**src/rtl/ctrl_sequencer.sv**
```systemverilog
// Multicycle Moore control unit for the ARM-subset datapath: fetch, decode and
// execute of data-processing, LDR/STR word and B/BL, with a memory wait timeout trap.
module ctrl_sequencer #(
  parameter int WAIT_MAX = 15,
  parameter int CNT_W    = 4
) (
  input  logic        clk,
  input  logic        rst_n,
  input  logic [31:0] ir,
  input  logic        cond_true,
  input  logic        moc,
  output logic [1:0]  ma,
  output logic [1:0]  mb,
  output logic [2:0]  mc,
  output logic        md,
  output logic        me,
  output logic [1:0]  mf,
  output logic        mg,
  output logic        mh,
  output logic [1:0]  mi,
  output logic [1:0]  mj,
  output logic [4:0]  alu_op,
  output logic        rf_ld,
  output logic        ir_ld,
  output logic        mar_ld,
  output logic        mdr_ld,
  output logic        mfa,
  output logic        rw,
  output logic        bus_err,
  output logic [3:0]  state
);

  typedef enum logic [3:0] {
    S_IDLE = 4'd0,
    S_F0   = 4'd1,
    S_F1   = 4'd2,
    S_F2   = 4'd3,
    S_DEC  = 4'd4,
    S_DP   = 4'd5,
    S_LSA  = 4'd6,
    S_LDW  = 4'd7,
    S_LWB  = 4'd8,
    S_STM  = 4'd9,
    S_STW  = 4'd10,
    S_BR   = 4'd11,
    S_BL2  = 4'd12,
    S_ERR  = 4'd15
  } state_t;

  localparam logic [4:0] ALU_SUB  = 5'h02;
  localparam logic [4:0] ALU_ADD  = 5'h04;
  localparam logic [4:0] ALU_PASS = 5'h0D;

  state_t           state_reg, state_next;
  logic [CNT_W-1:0] cnt_reg, cnt_next;
  logic             bus_err_reg, bus_err_next;
  logic             wait_st, timeout;
  logic             ir_unused;

  assign ir_unused = ^{ir[31:28], ir[22:21], ir[19:0]};

  assign wait_st = (state_reg == S_F2) || (state_reg == S_LDW) || (state_reg == S_STW);
  // A moc arriving on the final permitted cycle still completes the access.
  assign timeout = wait_st && !moc && (cnt_reg == CNT_W'(WAIT_MAX));

  always_ff @(posedge clk or negedge rst_n) begin
    if (!rst_n) begin
      state_reg   <= S_IDLE;
      cnt_reg     <= '0;
      bus_err_reg <= 1'b0;
    end else begin
      state_reg   <= state_next;
      cnt_reg     <= cnt_next;
      bus_err_reg <= bus_err_next;
    end
  end

  always_comb begin
    state_next = state_reg;
    case (state_reg)
      S_IDLE: state_next = S_F0;
      S_F0:   state_next = S_F1;
      S_F1:   state_next = S_F2;
      S_F2:   state_next = moc ? S_DEC : (timeout ? S_ERR : S_F2);
      S_DEC: begin
        if (!cond_true)             state_next = S_F0;
        else if (ir[27:26] == 2'b00) state_next = S_DP;
        else if (ir[27:26] == 2'b01) state_next = S_LSA;
        else if (ir[27:25] == 3'b101) state_next = S_BR;
        else                        state_next = S_F0;
      end
      S_DP:   state_next = S_F0;
      S_LSA:  state_next = ir[20] ? S_LDW : S_STM;
      S_LDW:  state_next = moc ? S_LWB : (timeout ? S_ERR : S_LDW);
      S_LWB:  state_next = S_F0;
      S_STM:  state_next = S_STW;
      S_STW:  state_next = moc ? S_F0 : (timeout ? S_ERR : S_STW);
      S_BR:   state_next = ir[24] ? S_BL2 : S_F0;
      S_BL2:  state_next = S_F0;
      S_ERR:  state_next = S_ERR;
      default: state_next = S_IDLE;
    endcase
  end

  // Counter restarts on any state change, so every wait state is entered at zero.
  always_comb begin
    cnt_next = cnt_reg;
    if (state_next != state_reg) cnt_next = '0;
    else if (wait_st && !moc)    cnt_next = cnt_reg + CNT_W'(1);
  end

  assign bus_err_next = bus_err_reg || (state_next == S_ERR);
  assign bus_err      = bus_err_reg;
  assign state        = state_reg;

  always_comb begin
    ma = 2'd0; mb = 2'd0; mc = 3'd0; md = 1'b0; me = 1'b0; mf = 2'd0;
    mg = 1'b0; mh = 1'b0; mi = 2'd0; mj = 2'd0; alu_op = 5'd0;
    rf_ld = 1'b0; ir_ld = 1'b0; mar_ld = 1'b0; mdr_ld = 1'b0;
    mfa = 1'b0; rw = 1'b0;
    case (state_reg)
      S_F0: begin
        ma = 2'd2; md = 1'b1; alu_op = ALU_PASS; mar_ld = 1'b1;
      end
      S_F1: begin
        ma = 2'd2; mb = 2'd3; md = 1'b1; alu_op = ALU_ADD; mc = 3'd3;
        rf_ld = 1'b1; mfa = 1'b1; rw = 1'b1;
      end
      S_F2: begin
        mfa = 1'b1; rw = 1'b1; mdr_ld = 1'b1; ir_ld = moc;
      end
      S_DP: begin
        mb = 2'd1; mc = 3'd1; rf_ld = (ir[24:23] != 2'b10);
      end
      S_LSA: begin
        md = 1'b1; alu_op = ir[23] ? ALU_ADD : ALU_SUB; mar_ld = 1'b1;
      end
      S_LDW: begin
        mfa = 1'b1; rw = 1'b1; mdr_ld = 1'b1;
      end
      S_LWB: begin
        mh = 1'b1; rf_ld = 1'b1;
      end
      S_STM: begin
        mj = 2'd2; me = 1'b1; mdr_ld = 1'b1;
      end
      S_STW: mfa = 1'b1;
      S_BR: begin
        ma = 2'd2; mb = 2'd2; md = 1'b1; alu_op = ALU_ADD; mc = 3'd3; rf_ld = 1'b1;
      end
      S_BL2: begin
        ma = 2'd2; md = 1'b1; alu_op = ALU_PASS; mc = 3'd2; rf_ld = 1'b1;
      end
      default: ;
    endcase
  end

endmodule

```
**config.mk**
```make
export PLATFORM = ihp-sg13g2
export DESIGN_NAME = ctrl_sequencer
export DESIGN_NICKNAME = d
export VERILOG_FILES = /design/src/rtl/ctrl_sequencer.sv
export SDC_FILE = /design/constraint.sdc
export NUM_CORES = 1
export LEC_CHECK = 0
export BUFFER_PORTS_ARGS = -buffer_cell sg13g2_buf_2
export CORE_MARGIN = 20
export CORE_UTILIZATION = 40
export CTS_CLUSTER_SIZE = 6
export DETAILED_ROUTE_END_ITERATION = 6
export PLACE_DENSITY = 0.73
export SYNTH_ARGS = -nofsm -noshare
export SYNTH_HDL_FRONTEND = slang
export SYNTH_SLANG_ARGS = --single-unit
```
**constraint.sdc**
```tcl
create_clock -name clk -period 1.46 [get_ports clk]
set_input_delay 0.146 -clock clk [delete_from_list [all_inputs] [get_ports clk]]
set_output_delay 0.146 -clock clk [all_outputs]
set_load 0.1 [all_outputs]
```
**ihp-sg13g2_excerpts/config.mk**
```make
# Some lines of ihp-sg13g2/config.mk
# The design's config.mk overrides what is set with ?=.
export DONT_USE_CELLS += \
sg13g2_lgcp_1 \
sg13g2_sighold \
sg13g2_slgcp_1 \
sg13g2_dfrbp_2
export IO_PLACER_V ?= Metal2
export IO_PLACER_H ?= Metal3
export CORE_MARGIN ?= 17.5
export PLACE_DENSITY ?= 0.65
export MIN_ROUTING_LAYER    ?= Metal2
export MAX_ROUTING_LAYER    ?= Metal5
```
**ihp-sg13g2_excerpts/tech.lef**
```lef
# Some lines of ihp-sg13g2/lef/sg13g2_tech.lef
LAYER Metal1
  TYPE ROUTING ;
  DIRECTION HORIZONTAL ;
  PITCH 0.42 ;
  WIDTH 0.16 ;
END Metal1
LAYER Metal2
  TYPE ROUTING ;
  DIRECTION VERTICAL ;
  PITCH 0.48 ;
  WIDTH 0.20 ;
END Metal2
LAYER Metal3
  TYPE ROUTING ;
  DIRECTION HORIZONTAL ;
  PITCH 0.42 ;
  WIDTH 0.20 ;
END Metal3
LAYER Metal4
  TYPE ROUTING ;
  DIRECTION VERTICAL ;
  PITCH 0.48 ;
  WIDTH 0.20 ;
END Metal4
LAYER Metal5
  TYPE ROUTING ;
  DIRECTION HORIZONTAL ;
  PITCH 0.42 ;
  WIDTH 0.20 ;
END Metal5
# Some lines of ihp-sg13g2/lef/sg13g2_stdcell.lef
SITE CoreSite
  CLASS CORE ;
  SIZE 0.48 BY 3.78 ;
END CoreSite
```
**ihp-sg13g2_excerpts/setRC.tcl**
```tcl
# Some lines of ihp-sg13g2/setRC.tcl
# Resistance in kohm and capacitance in pF, per um of wire. Final timing uses extracted values instead.
set_layer_rc -layer Metal2 -resistance 2.53519E-03 -capacitance 1.69121E-04
set_layer_rc -layer Metal3 -resistance 1.54329E-03 -capacitance 1.82832E-04
set_layer_rc -layer Metal4 -resistance 6.31424E-04 -capacitance 1.66454E-04
set_layer_rc -layer Metal5 -resistance 6.84051E-04 -capacitance 8.57431E-05
set_wire_rc -signal -resistance 2.07259E-03 -capacitance 1.73072E-04
set_wire_rc -clock -resistance 2.48603E-03 -capacitance 1.44812E-04
```
**ihp-sg13g2_excerpts/cells.lib**
```liberty
/* Excerpt of the cell library that the flow read, with its values unchanged. Cells: for some kinds
   of gate, the type with the most instances after synthesis of run 1. It also covers part of the
   worst setup path after layout of run 1. Some of that path's arcs have their delay table, in full.
   Everything else is left out. */
/* ihp-sg13g2/lib/sg13g2_stdcell_typ_1p20V_25C.lib */
library (sg13g2_stdcell_typ_1p20V_25C) {
  delay_model : table_lookup;
  capacitive_load_unit (1,pf);
  leakage_power_unit : "1pW";
  time_unit : "1ns";
  voltage_unit : "1V";
  input_threshold_pct_fall : 50;
  input_threshold_pct_rise : 50;
  nom_temperature : 25;
  nom_voltage : 1.2;
  output_threshold_pct_fall : 50;
  output_threshold_pct_rise : 50;
  slew_lower_threshold_pct_fall : 20;
  slew_lower_threshold_pct_rise : 20;
  slew_upper_threshold_pct_fall : 80;
  slew_upper_threshold_pct_rise : 80;
  operating_conditions (sg13g2_stdcell_typ_1p20V_25C) {
    process : 1;
    temperature : 25;
    voltage : 1.2;
  }
  lu_table_template (TIMING_DELAY_7x7ds1) {
    variable_1 : input_net_transition;
    variable_2 : total_output_net_capacitance;
  }
  cell (sg13g2_buf_1) {
    area : 7.2576;
    cell_leakage_power : 110.317;
    pin (X) {
      direction : "output";
      function : "A";
    }
    pin (A) {
      direction : "input";
      capacitance : 0.00226339;
    }
  }
  cell (sg13g2_buf_2) {
    area : 9.072;
    pin (X) {
      direction : "output";
      function : "A";
      timing () {
        related_pin : "A";
        timing_sense : positive_unate;
        timing_type : combinational;
        cell_rise (TIMING_DELAY_7x7ds1) {
          index_1 ("0.0186, 0.0966, 0.174, 0.3294, 0.6408, 1.263, 2.5074");
          index_2 ("0.001, 0.0468, 0.078, 0.1296, 0.216, 0.36, 0.6");
          values ( \
            "0.0560683, 0.126202, 0.169967, 0.241918, 0.362315, 0.562233, 0.895548", \
            "0.0935084, 0.164723, 0.20844, 0.280341, 0.400506, 0.601202, 0.934418", \
            "0.117733, 0.190429, 0.234213, 0.306203, 0.42641, 0.626761, 0.960431", \
            "0.152792, 0.229717, 0.272788, 0.344359, 0.46425, 0.664215, 0.997503", \
            "0.200937, 0.287749, 0.330368, 0.401223, 0.520785, 0.719891, 1.05289", \
            "0.26609, 0.368462, 0.411913, 0.48229, 0.601108, 0.800279, 1.13212", \
            "0.354724, 0.48041, 0.528316, 0.600564, 0.719995, 0.917843, 1.24889" \
          );
        }
      }
    }
    pin (A) {
      direction : "input";
      capacitance : 0.00261926;
    }
  }
  cell (sg13g2_dfrbpq_2) {
    area : 50.8032;
    pin (Q) {
      direction : "output";
      function : "IQ";
      timing () {
        related_pin : "CLK";
        timing_sense : non_unate;
        timing_type : rising_edge;
        cell_rise (TIMING_DELAY_7x7ds1) {
          index_1 ("0.0186, 0.0966, 0.174, 0.3294, 0.6408, 1.263, 2.5074");
          index_2 ("0.001, 0.0468, 0.078, 0.1296, 0.216, 0.36, 0.6");
          values ( \
            "0.167479, 0.239245, 0.282804, 0.354412, 0.474129, 0.673521, 1.006", \
            "0.205028, 0.276785, 0.320311, 0.392013, 0.511729, 0.711206, 1.04357", \
            "0.230715, 0.302456, 0.345941, 0.417511, 0.537241, 0.736556, 1.0695", \
            "0.269105, 0.340814, 0.384362, 0.455974, 0.575667, 0.774967, 1.10725", \
            "0.3243, 0.396061, 0.439583, 0.511148, 0.630938, 0.830225, 1.16242", \
            "0.400433, 0.47233, 0.515871, 0.587529, 0.707205, 0.906748, 1.23883", \
            "0.502744, 0.575123, 0.618683, 0.690349, 0.810033, 1.00941, 1.34157" \
          );
        }
      }
    }
    pin (CLK) {
      direction : "input";
      capacitance : 0.00277906;
    }
    pin (D) {
      direction : "input";
      capacitance : 0.00142328;
    }
    pin (RESET_B) {
      direction : "input";
      capacitance : 0.00513072;
    }
    ff (IQ,IQN) {
      clear : "RESET_B'";
      clocked_on : "CLK";
      next_state : "D";
    }
  }
  cell (sg13g2_nand2_1) {
    area : 7.2576;
    cell_leakage_power : 81.2456;
    pin (Y) {
      direction : "output";
      function : "!(A*B)";
    }
    pin (A) {
      direction : "input";
      capacitance : 0.00288593;
    }
    pin (B) {
      direction : "input";
      capacitance : 0.00297812;
    }
  }
  cell (sg13g2_nor2_1) {
    area : 7.2576;
    cell_leakage_power : 82.9235;
    pin (Y) {
      direction : "output";
      function : "!(A+B)";
    }
    pin (A) {
      direction : "input";
      capacitance : 0.00304068;
    }
    pin (B) {
      direction : "input";
      capacitance : 0.00291906;
    }
  }
  cell (sg13g2_o21ai_1) {
    area : 9.072;
    cell_leakage_power : 126.64;
    pin (Y) {
      direction : "output";
      function : "!((A1+A2)*B1)";
    }
    pin (A1) {
      direction : "input";
      capacitance : 0.00337155;
    }
    pin (A2) {
      direction : "input";
      capacitance : 0.0033406;
    }
    pin (B1) {
      direction : "input";
      capacitance : 0.00320963;
    }
  }
}
```
# The excerpt's cells in the synthesized netlist of run 1
[synth_cells_by_type]
columns = ["cell", "n", "total_area_um2"]
rows = [
  ["nand2_1", 18, 130.6],
  ["buf_1", 15, 108.9],
  ["nor2_1", 15, 108.9],
  ["o21ai_1", 13, 117.9],
  ["buf_2", 3, 27.2],
  ["types not in the excerpt (26)", 105, 1422.2],
  ["total", 169, 1915.7],
]

# Slew, load and delay along the final worst setup path of run 1
# Loads are pin plus wire capacitance. Wire resistance can move a delay away from a plain table lookup.
[layout_launch]
kind = "register -> output"
launch_clock_arrival_ns = 0.1488
[layout_arcs]
columns = ["cell", "arc", "edges", "input_wire_delay_ns", "in_slew_ns", "fanout", "load_pF", "arc_delay_ns"]
rows = [
  ["dfrbpq_2", "CLK to Q", "rise to rise", 0.0000, 0.0529, 8, 0.0389, 0.2428],
  ["buf_2", "A to X", "rise to rise", 0.0009, 0.0890, 8, 0.0358, 0.1437],
  ["buf_1", "A to X", "rise to rise", 0.0004, 0.0829, 7, 0.0308, 0.1638],
  ["buf_1", "A to X", "rise to rise", 0.0002, 0.1314, 4, 0.0218, 0.1541],
  ["nor2_2", "A to Y", "rise to fall", 0.0002, 0.0969, 4, 0.0304, 0.1014],
  ["a21o_2", "B1 to X", "fall to fall", 0.0007, 0.0698, 1, 0.0185, 0.1676],
  ["buf_16", "A to X", "fall to fall", 0.0002, 0.0523, 1, 0.1047, 0.0966],
]
[layout_capture]
arrival_time_ns = 1.2237
required_ns = 1.3140
setup_slack_ns = 0.0903

==> run summary, run 1 <==
ratio of cells with drive above 1 in the final layout - 0.303
Yosys reg bits - 9
Placeable Area - 0.00441 mm^2
Final ANT Viol Nets - 0
leakage power - 125 nW
final setup fails - 0
grt ovf - 0
crit end category - output pin
unrepaired setup endpoints after global routing - no
crit-path max FO - 8
worst endpoint data arrival time - 1.22 ns
routed wire length - 5.07 mm
die area - 0.0119 mm^2
Num CTS Buffers - 3
routability cong. - 0.535
Die Ht - 109 um
Worst path slowest cell - dfrbpq_2
I/O Buffers - 33
CTS tree - done
register area share after synthesis - 0.230
drt via density - 6.16
Routed WL per cell - 23.2 um
# diodes - 0
first-pass GRT wire length - 8.15 mm
Post-Syn Area - 0.00192 mm^2
Final Power - 3.97 mW
CP bufs+invs - 4
Placed Cells - 210
Synth-to-Final Area Change - 46.0%
I/O pin cnt - 69
Hold Crit Class - in2async
worst path required time - 1.31 ns
DRC viols - 0
max-slew violations - 0
Die W - 109 um
first-pass iteration count of the detailed router - 4
Cells after Synth - 169
final hold vios - 0
H-tree depth - 1
CTS Buffer Depth - 2
slew margin rel. - 0.911
CP startpoint kind - register
Initial Utilization - 0.434
Root Driver - buf_2
CP dominant cell by count - buf_1
Clock Latency Late Sink - 0.15 ns
Tcrit/Tclk final - 0.938
Hold WS - 0.195 ns
n_taps - 0
fmax - 730 MHz
DR iter-0 viols - 171
total track usage - 0.0592
critical path type - reg2out
Syn Area/Cell - 11.3 um^2
PD cells - 1420 mW/mm^2
Worst path top cell family by delay - buffers and inverters
Yosys warnings - 1
Final TNS setup - 0 ns
fin cells - 218
Vias - 1342
Reg clk slew, reported paths - 0.05 ns
status - complete, no violations
Critical Path Max Stage Delay - 0.24 ns
crit path cell chain - buf_2 -> buf_1 -> buf_1 -> nor2_2 -> a21o_2 -> buf_16
Site Rows - 17
largest net degree at the start of global routing - 9
CTS sink cnt - 9
Final Util - 0.634
library cells used by synthesis - 31
Final HPWL DP - 4.27 mm
pin slew with the least headroom to its limit - 0.224 ns
vias in the first global route - 1279
Max Cap Viol - 0
Fin Clk Skew - 0.00152 ns
VDD IR max - 0.0120 V
initial antenna violation count - 0
Net count, final - 255
Fill cells - 248
Final Critical Period - 1.37 ns
pins over their fanout limit - 0
==> final cells by class <==
type | instances | area (um^2) | area share
clock buffer | 3 | 27.2 | 0.00973
inverter | 8 | 54.4 | 0.0195
sequential | 9 | 448 | 0.160
tie | 9 | 65.3 | 0.0233
multi-input combinational | 131 | 1300 | 0.466
timing repair buffer | 57 | 893 | 0.319
clock inverter | 1 | 5.44 | 0.00195
==> synthesized netlist by cell type <==
cell type / instances / area share
xor2_1: 3 / 0.023
inv_1: 7 / 0.020
nand2b_1: 5 / 0.024
a21o_1: 7 / 0.046
and2_1: 6 / 0.028
nor2b_2: 1 / 0.0066
a21oi_2: 1 / 0.0076
buf_8: 1 / 0.012
dfrbpq_1: 9 / 0.23
tielo: 1 / 0.0038
inv_2: 1 / 0.0038
nand3_1: 4 / 0.019
or2_1: 8 / 0.038
or3_1: 2 / 0.013
a21oi_1: 11 / 0.052
o21ai_1: 13 / 0.062
or4_1: 1 / 0.0076
nand3b_1: 2 / 0.013
nand4_1: 5 / 0.028
nor2b_1: 9 / 0.043
a221oi_1: 1 / 0.0076
buf_1: 15 / 0.057
and4_1: 1 / 0.0076
a22oi_1: 8 / 0.045
buf_4: 1 / 0.0076
and3_1: 2 / 0.013
buf_2: 3 / 0.014
nor3_1: 4 / 0.019
nor2_1: 15 / 0.057
nor4_1: 4 / 0.023
nand2_1: 18 / 0.068
==> timing repair <==
action | in CTS | in global routing
setup buffers | 2 | 2
gates resized for setup | 0 | 4
hold buffers | 0 | 0
pin swaps | 0 | 2
setup endpoints to repair | 2 | 8
==> power breakdown <==
| part | internal, mW | switching, mW |
|---|---|---|
| clock network | 0.0428 | 0.0485 |
| registers | 0.444 | 0.0634 |
| logic | 1.27 | 2.09 |
==> stage by stage <==
stage          worst slack (ns)  cell area [um^2]
2_1_floorplan            -0.159              2150
3_3_place_gp              0.124              2720
3_5_place_dp             0.0734              2720
4_1_cts                  0.0731              2770
5_1_grt                 0.00164              2800
6_report                 0.0903              2800
==> worst register-to-register path, stage delays in order (launching register included) <==
cell	delay (ns)
dfrbpq_2	0.24
buf_2	0.14
nor2b_1	0.10
a22oi_1	0.10
a21o_1	0.16
and4_1	0.16
o21ai_1	0.06
buf_2	0.10
nor4_1	0.14
==> final timing paths <==
| kind | end | cells after the start | startpoint | slack, ns |
|---|---|---|---|---|
| min in group clk | bus_err | 1 | bus_err | 0.30 |
| worst max register to register | cnt_reg[2] | 8 | state[1] | 0.11 |
| worst max-delay path | alu_op[2] | 6 | state[1] | 0.09 |
| worst min-delay path | cnt_reg[2] | 1 | rst_n | 0.19 |
| max in group asynchronous | bus_err | 2 | rst_n | 1.07 |
| worst min register to register | bus_err | 1 | bus_err | 0.30 |
==> logic make-up (layout without fill, tap and decap cells) <==
kind of cell | count (synthesis) | in the layout | synth area share
other cells | 1 | 9 | 0.00379
buf+inv | 28 | 69 | 0.115
compound gates | 41 | 41 | 0.221
flops | 9 | 9 | 0.230
simple gates | 87 | 87 | 0.408
xor+xnor | 3 | 3 | 0.0227
==> layer usage <==
| metal | global-route usage | wire length (um) | up-vias |
|---|---|---|---|
| Metal1 | - | - | 666 |
| Metal2 | 0.164 | 2660 | 607 |
| Metal3 | 0.0836 | 2060 | 69 |
| Metal4 | 0 | 341 | 0 |
| Metal5 | 0 | 0 | - |
==> layout by cell type, fill, tap and decap left out, types with 4 or more instances in the layout <==
cell type / instances
buf_2: 30
nand2_1: 17
buf_1: 17
o21ai_1: 13
nor2_1: 13
buf_16: 10
tielo: 9
nor2b_1: 8
or2_1: 8
a22oi_1: 8
a21oi_1: 8
inv_1: 5
nand4_1: 5
and2_1: 5
nand2b_1: 5
dfrbpq_1: 5
a21o_1: 4
nand3_1: 4
a21oi_2: 4
dfrbpq_2: 4
(Power assumes the default switching activity.)
==> run 2: changes to the inputs <==
Settings changed: ABC_AREA set to 1, PLACE_DENSITY 0.73 to 0.74.
==> run 2 against run 1 <==
- area after synthesis decreased by 4.6%
- routed wire length decreased by 20%
- sequential power increased by 2%
- largest power group unchanged
- clock power decreased by 1%
- clock skew increased by 0.0043 ns
- synthesized cell count increased by 1.2%
- sequential share of layout area increased by 4.4 points
- global-route usage decreased by 0.87 points
- critical path type is now reg2reg
- count of clock-buffer cells in the layout unchanged
- worst setup slack improved by 0.018 ns
==> run summary, run 2 <==
register area share after synthesis - 0.241
Max Cap Viol - 0
Tcrit/Tclk final - 0.925
pin slew with the least headroom to its limit - 0.223 ns
fmax - 740 MHz
Clock Latency Late Sink - 0.15 ns
Comb pwr share - 0.795
routed wire length - 4.03 mm
Final Power - 2.97 mW
crit path cell chain - inv_8 -> nand2_2 -> nor2_2 -> nor2_1 -> and2_1 -> nand3_1 -> nand2_1 -> nand2_2 -> nor2_2 -> nand3_1 -> buf_4 -> nor3_2
most common cell after layout, fill and taps aside - nand2_1
Num CTS Buffers - 3
top post-synthesis cells by area - dfrbpq_1 24%, nand2_1 15%, nand2_2 9.5%
wire length on Metal3 - 1.85 mm
vias in the first global route - 1133
final hold vios - 0
drt via density - 5.19
switching share of total power - 0.671
I/O pin cnt - 69
Die W - 108 um
Synth-to-Final Area Change - 20.0%
Final ANT Viol Nets - 0
WL Metal4 - 81 um
max-slew violations - 0
first-pass iteration count of the detailed router - 4
DR iter-0 viols - 33
crit-path max FO - 8
CP startpoint kind - register
Syn Area/Cell - 10.7 um^2
Site Rows - 17
Synth top cells by count - 37 x nand2_1, 24 x nor2_1, 16 x nand2_2
Die Ht - 108 um
Yosys reg bits - 9
status - complete, no violations
Worst path top cell family by delay - simple AND/OR/NAND/NOR gates
Worst path slowest cell - dfrbpq_2
Critical Path Max Stage Delay - 0.27 ns
R2R setup slack - 0.11 ns
ratio of cells with drive above 1 in the final layout - 0.380
Main synth FF type - dfrbpq_1
Root Driver - buf_2
initial antenna violation count - 0
largest family of logic cells by synthesized area - simple AND/OR/NAND/NOR gates
Placed Cells - 203
grt ovf - 0
Routed WL per cell - 19.4 um
Net count, final - 245
Power Internal - 0.979 mW
P_sw - 1.99 mW
CP bufs+invs - 2
fin cells - 208
post-synthesis xor/xnor area fraction - 0.0159
Fill cells - 286
routability cong. - 0.516
most frequent cells in the layout - 37 x nand2_1, 35 x buf_2, 22 x nor2_1
simple-gate share of the synthesized area - 0.597
slew margin rel. - 0.911
total track usage - 0.0505
die area - 0.0116 mm^2
worst path required time - 1.49 ns
largest net degree at the start of global routing - 9
final setup fails - 0
mux share of post-synthesis cell area - 0
sequential share of power - 0.174
Reg clk slew, reported paths - 0.05 ns
Final Critical Period - 1.35 ns
Post-Syn Area - 0.00183 mm^2
Synth top area share - 0.241
compound-cell area share of the yosys netlist - 0.0248
worst endpoint data arrival time - 1.38 ns
Initial Utilization - 0.423
Hold Crit Class - in2async
first-pass GRT wire length - 6.52 mm
pins over their fanout limit - 0
CTS sink cnt - 9
Vias - 1080
post-route worst setup slack - 0.109 ns
I/O Buffers - 33
critical path type - reg2reg
leading area contributor after synthesis - dfrbpq_1
library cells used by synthesis - 23
Final HPWL DP - 3.43 mm
dpl ws - 0.109 ns
CTS tree - done
crit end category - register
top-count cell post-synth - nand2_1
Cells after Synth - 171
CTS Buffer Depth - 2
Clock Power Share - 0.030
Yosys warnings - 1
leakage power - 141 nW
DRC viols - 0
H-tree depth - 1
n_taps - 0
# diodes - 0
PD cells - 1360 mW/mm^2
Fin Clk Skew - 0.00578 ns
VDD IR max - 0.0189 V
WL Metal2 - 2.09 mm
Placeable Area - 0.00432 mm^2
-- run 2: cell types whose count changed after synthesis, moves of 5 or more --
| cell | change |
|---|---|
| a21o_1 | -7 |
| or2_1 | -8 |
| nand3_1 | +11 |
| nand2_1 | +19 |
| and2_1 | -5 |
| nand2_2 | +16 |
| inv_1 | +7 |
| nor2_1 | +9 |
| a22oi_1 | -8 |
| a21oi_1 | -8 |
| o21ai_1 | -11 |
| nor2_2 | +9 |
| nor2b_1 | -6 |
-- run 2: cell type report --
cell class | count | area, um^2 | share of cell area
Clock inverter | 1 | 5.44 | 0.00248
Sequential cell | 9 | 448 | 0.204
Inverter | 19 | 140 | 0.0637
Timing Repair Buffer | 36 | 334 | 0.152
Multi-Input combinational cell | 131 | 1170 | 0.535
Tie cell | 9 | 65.3 | 0.0298
Clock buffer | 3 | 27.2 | 0.0124
-- run 2: final timing paths --
kind / startpoint / cells past startpoint / end
min in group clk: bus_err / 1 / bus_err
worst min register to register: bus_err / 1 / bus_err
worst min-delay path: rst_n / 1 / state[1]
max in group asynchronous: rst_n / 2 / cnt_reg[3]
worst max register to register: state[3] / 12 / cnt_reg[2]
worst max-delay path: state[3] / 12 / cnt_reg[2]
-- run 2: metrics by stage --
step	instance area [um^2]	TNS [ns]	util	hold WS [ns]
after floorplan	1910	-1.71	-	0.243
after global placement	2140	0	0.495	0.274
after detailed placement	2140	0	0.495	0.279
after CTS	2170	0	0.503	0.195
after global routing	2190	-0.0458	0.508	0.200
final	2190	0	0.508	0.198
-- run 2: cell families (layout without fill, tap and decap cells) --
group	count (synthesis)	in the layout
AOI/OAI and AO/OA	5	5
other	1	9
buffers and inverters	30	59
DFF	9	9
xor gates and xnor gates	2	2
and+or+nand+nor	124	124
-- run 2: power by group through the flow --
stage	clock, mW	combinational [mW]	sequential [mW]
floorplan	0	1.76	0.670
global route	0.0994	2.50	0.526
CTS	0.0932	2.33	0.519
global placement	0	2.32	0.526
finish	0.0905	2.36	0.517
detailed placement	0	2.32	0.525
-- run 2: repair_timing --
item / 4_1_cts / 5_1_grt
gates resized for setup: 0 / 1
endpoints found under the setup margin: 0 / 5
hold buffers: 0 / 0
setup buffers: 0 / 1
-- run 2: per-layer routing --
layer,part of all wire,GRT usage,up-vias
Metal1,-,-,591
Metal2,0.52,0.124,464
Metal3,0.46,0.0829,23
Metal4,0.020,0,2
Metal5,0.0015,0,-
==> run 3: changes to the inputs <==
Settings changed: REMOVE_ABC_BUFFERS set to 1.
==> run 3 against run 2 <==
- non-clock buffer count grew 7
- die area unchanged
- critical path depth down 4
- combinational power grew 3%
- global-route usage is essentially flat
- maximum frequency rose by 1.5%
- flip-flop and latch count is the same
- sequential share of layout area down 0.74 points
- cell area grew 2.9%
- utilization is 1.5 points higher
- clock power increased by 0.9%
==> run summary, run 3 (synthesis results as in run 2) <==
status - complete, no violations
R2R setup slack - 0.13 ns
routed wire length - 4.10 mm
r2r endpoint - cnt_reg[2]
critical path type - reg2out
max-slew violations - 0
ratio of cells with drive above 1 in the final layout - 0.349
CP bufs+invs - 3
Placed Cells - 210
n_taps - 0
total track usage - 0.0509
drt via density - 5.04
CP Depth - 8
first-pass GRT wire length - 6.60 mm
Final TNS setup - 0 ns
largest net degree at the start of global routing - 9
Vias - 1084
CTS tree - done
Fin Clk Skew - 0.00703 ns
final hold vios - 0
most frequent cells in the layout - 37 x nand2_1, 37 x buf_2, 24 x nor2_1
PD cells - 1340 mW/mm^2
Clock Latency Late Sink - 0.15 ns
CTS Hold Buffers Added - 0
Initial Utilization - 0.423
routability cong. - 0.492
Synth-to-Final Area Change - 23.4%
DR iter-0 viols - 98
VDD IR max - 0.0196 V
H-tree depth - 1
crit path cell chain - inv_4 -> nand2_1 -> nor2_1 -> nor2_1 -> inv_1 -> nor2_1 -> o21ai_1 -> buf_2
Post-DP Area - 0.00220 mm^2
slew margin rel. - 0.911
# diodes - 0
Max Cap Viol - 0
worst path required time - 1.31 ns
initial antenna violation count - 0
Worst Setup EP - alu_op[2]
Hold Crit Class - in2async
pin slew with the least headroom to its limit - 0.223 ns
Num CTS Buffers - 3
worst endpoint data arrival time - 1.19 ns
leakage power - 140 nW
pins over their fanout limit - 0
I/O pin cnt - 69
crit path from - state[2]
DRC viols - 0
Placeable Area - 0.00432 mm^2
I/O Buffers - 33
Tcrit/Tclk final - 0.912
Site Rows - 17
Worst path slowest cell - dfrbpq_2
finished layout cell area - 0.00226 mm^2
first-pass iteration count of the detailed router - 4
Worst path top cell family by delay - simple AND/OR/NAND/NOR gates
r2r startpoint - state[1]
vias in the first global route - 1142
Worst Reg-to-Reg Cells - 11
Root Driver - buf_2
die area - 0.0116 mm^2
CTS sink cnt - 9
CTS Buffer Depth - 2
Final HPWL DP - 3.54 mm
Critical Path Max Stage Delay - 0.25 ns
CP startpoint kind - register
fin cells - 215
Routed WL per cell - 19.1 um
Final ANT Viol Nets - 0
crit end category - output pin
Final Power - 3.02 mW
crit-path max FO - 7
Die W - 108 um
grt ovf - 0
Reg clk slew, reported paths - 0.06 ns
CP dominant cell by count - nor2_1
Die Ht - 108 um
Net count, final - 252
final setup fails - 0
fmax - 751 MHz
Final Critical Period - 1.33 ns
-- run 3: cell types whose count changed in the layout (fill, tap and decap cells not counted) --
cell,before,now
buf_1,2,6
buf_2,35,37
buf_4,2,1
buf_8,0,2
dfrbpq_1,5,7
dfrbpq_2,4,2
inv_1,12,15
inv_2,4,1
nor2_1,22,24
nor2_2,11,9
-- run 3: metal layers --
layer	routed length, um	GRT usage
Metal2	2130	0.124
Metal3	1960	0.0846
Metal4	10	0
Metal5	0	0
-- run 3: area by class of cell --
class,count,area [um^2]
Timing Repair Buffer,43,414
Tie cell,9,65.3
Multi-Input combinational cell,131,1160
Inverter,19,134
Clock buffer,3,27.2
Fill cell,280,2060
Sequential cell,9,445
Clock inverter,1,5.44
-- run 3: power by group --
group / switching, mW / total [mW] / internal [mW]
clock: 0.0485 / 0.0913 / 0.0427
combinational: 1.89 / 2.43 / 0.537
sequential: 0.0615 / 0.495 / 0.434
-- run 3: worst min path at each step --
stage | start | end | slack, ns | cells past startpoint
5_1_grt | rst_n | bus_err | 0.15 | 1
2_1_floorplan | rst_n | bus_err | 0.24 | 0
4_1_cts | rst_n | bus_err | 0.15 | 1
3_3_place_gp | bus_err | bus_err | 0.28 | 1
6_report | rst_n | bus_err | 0.16 | 1
3_5_place_dp | bus_err | bus_err | 0.28 | 1
-- run 3: timing repair --
item	CTS	global route
hold endpoints to repair	0	0
setup buffers	0	1
resized for setup	0	2
setup endpoints to repair	0	9
-- run 3: stage by stage --
step | setup slack (ns) | util | hold WS (ns)
floorplan | -1.16 | - | 0.243
global placement | 0.126 | 0.508 | 0.276
detailed placement | 0.116 | 0.508 | 0.279
CTS | 0.0278 | 0.516 | 0.153
global route | -0.00639 | 0.522 | 0.147
finish | 0.129 | 0.522 | 0.159
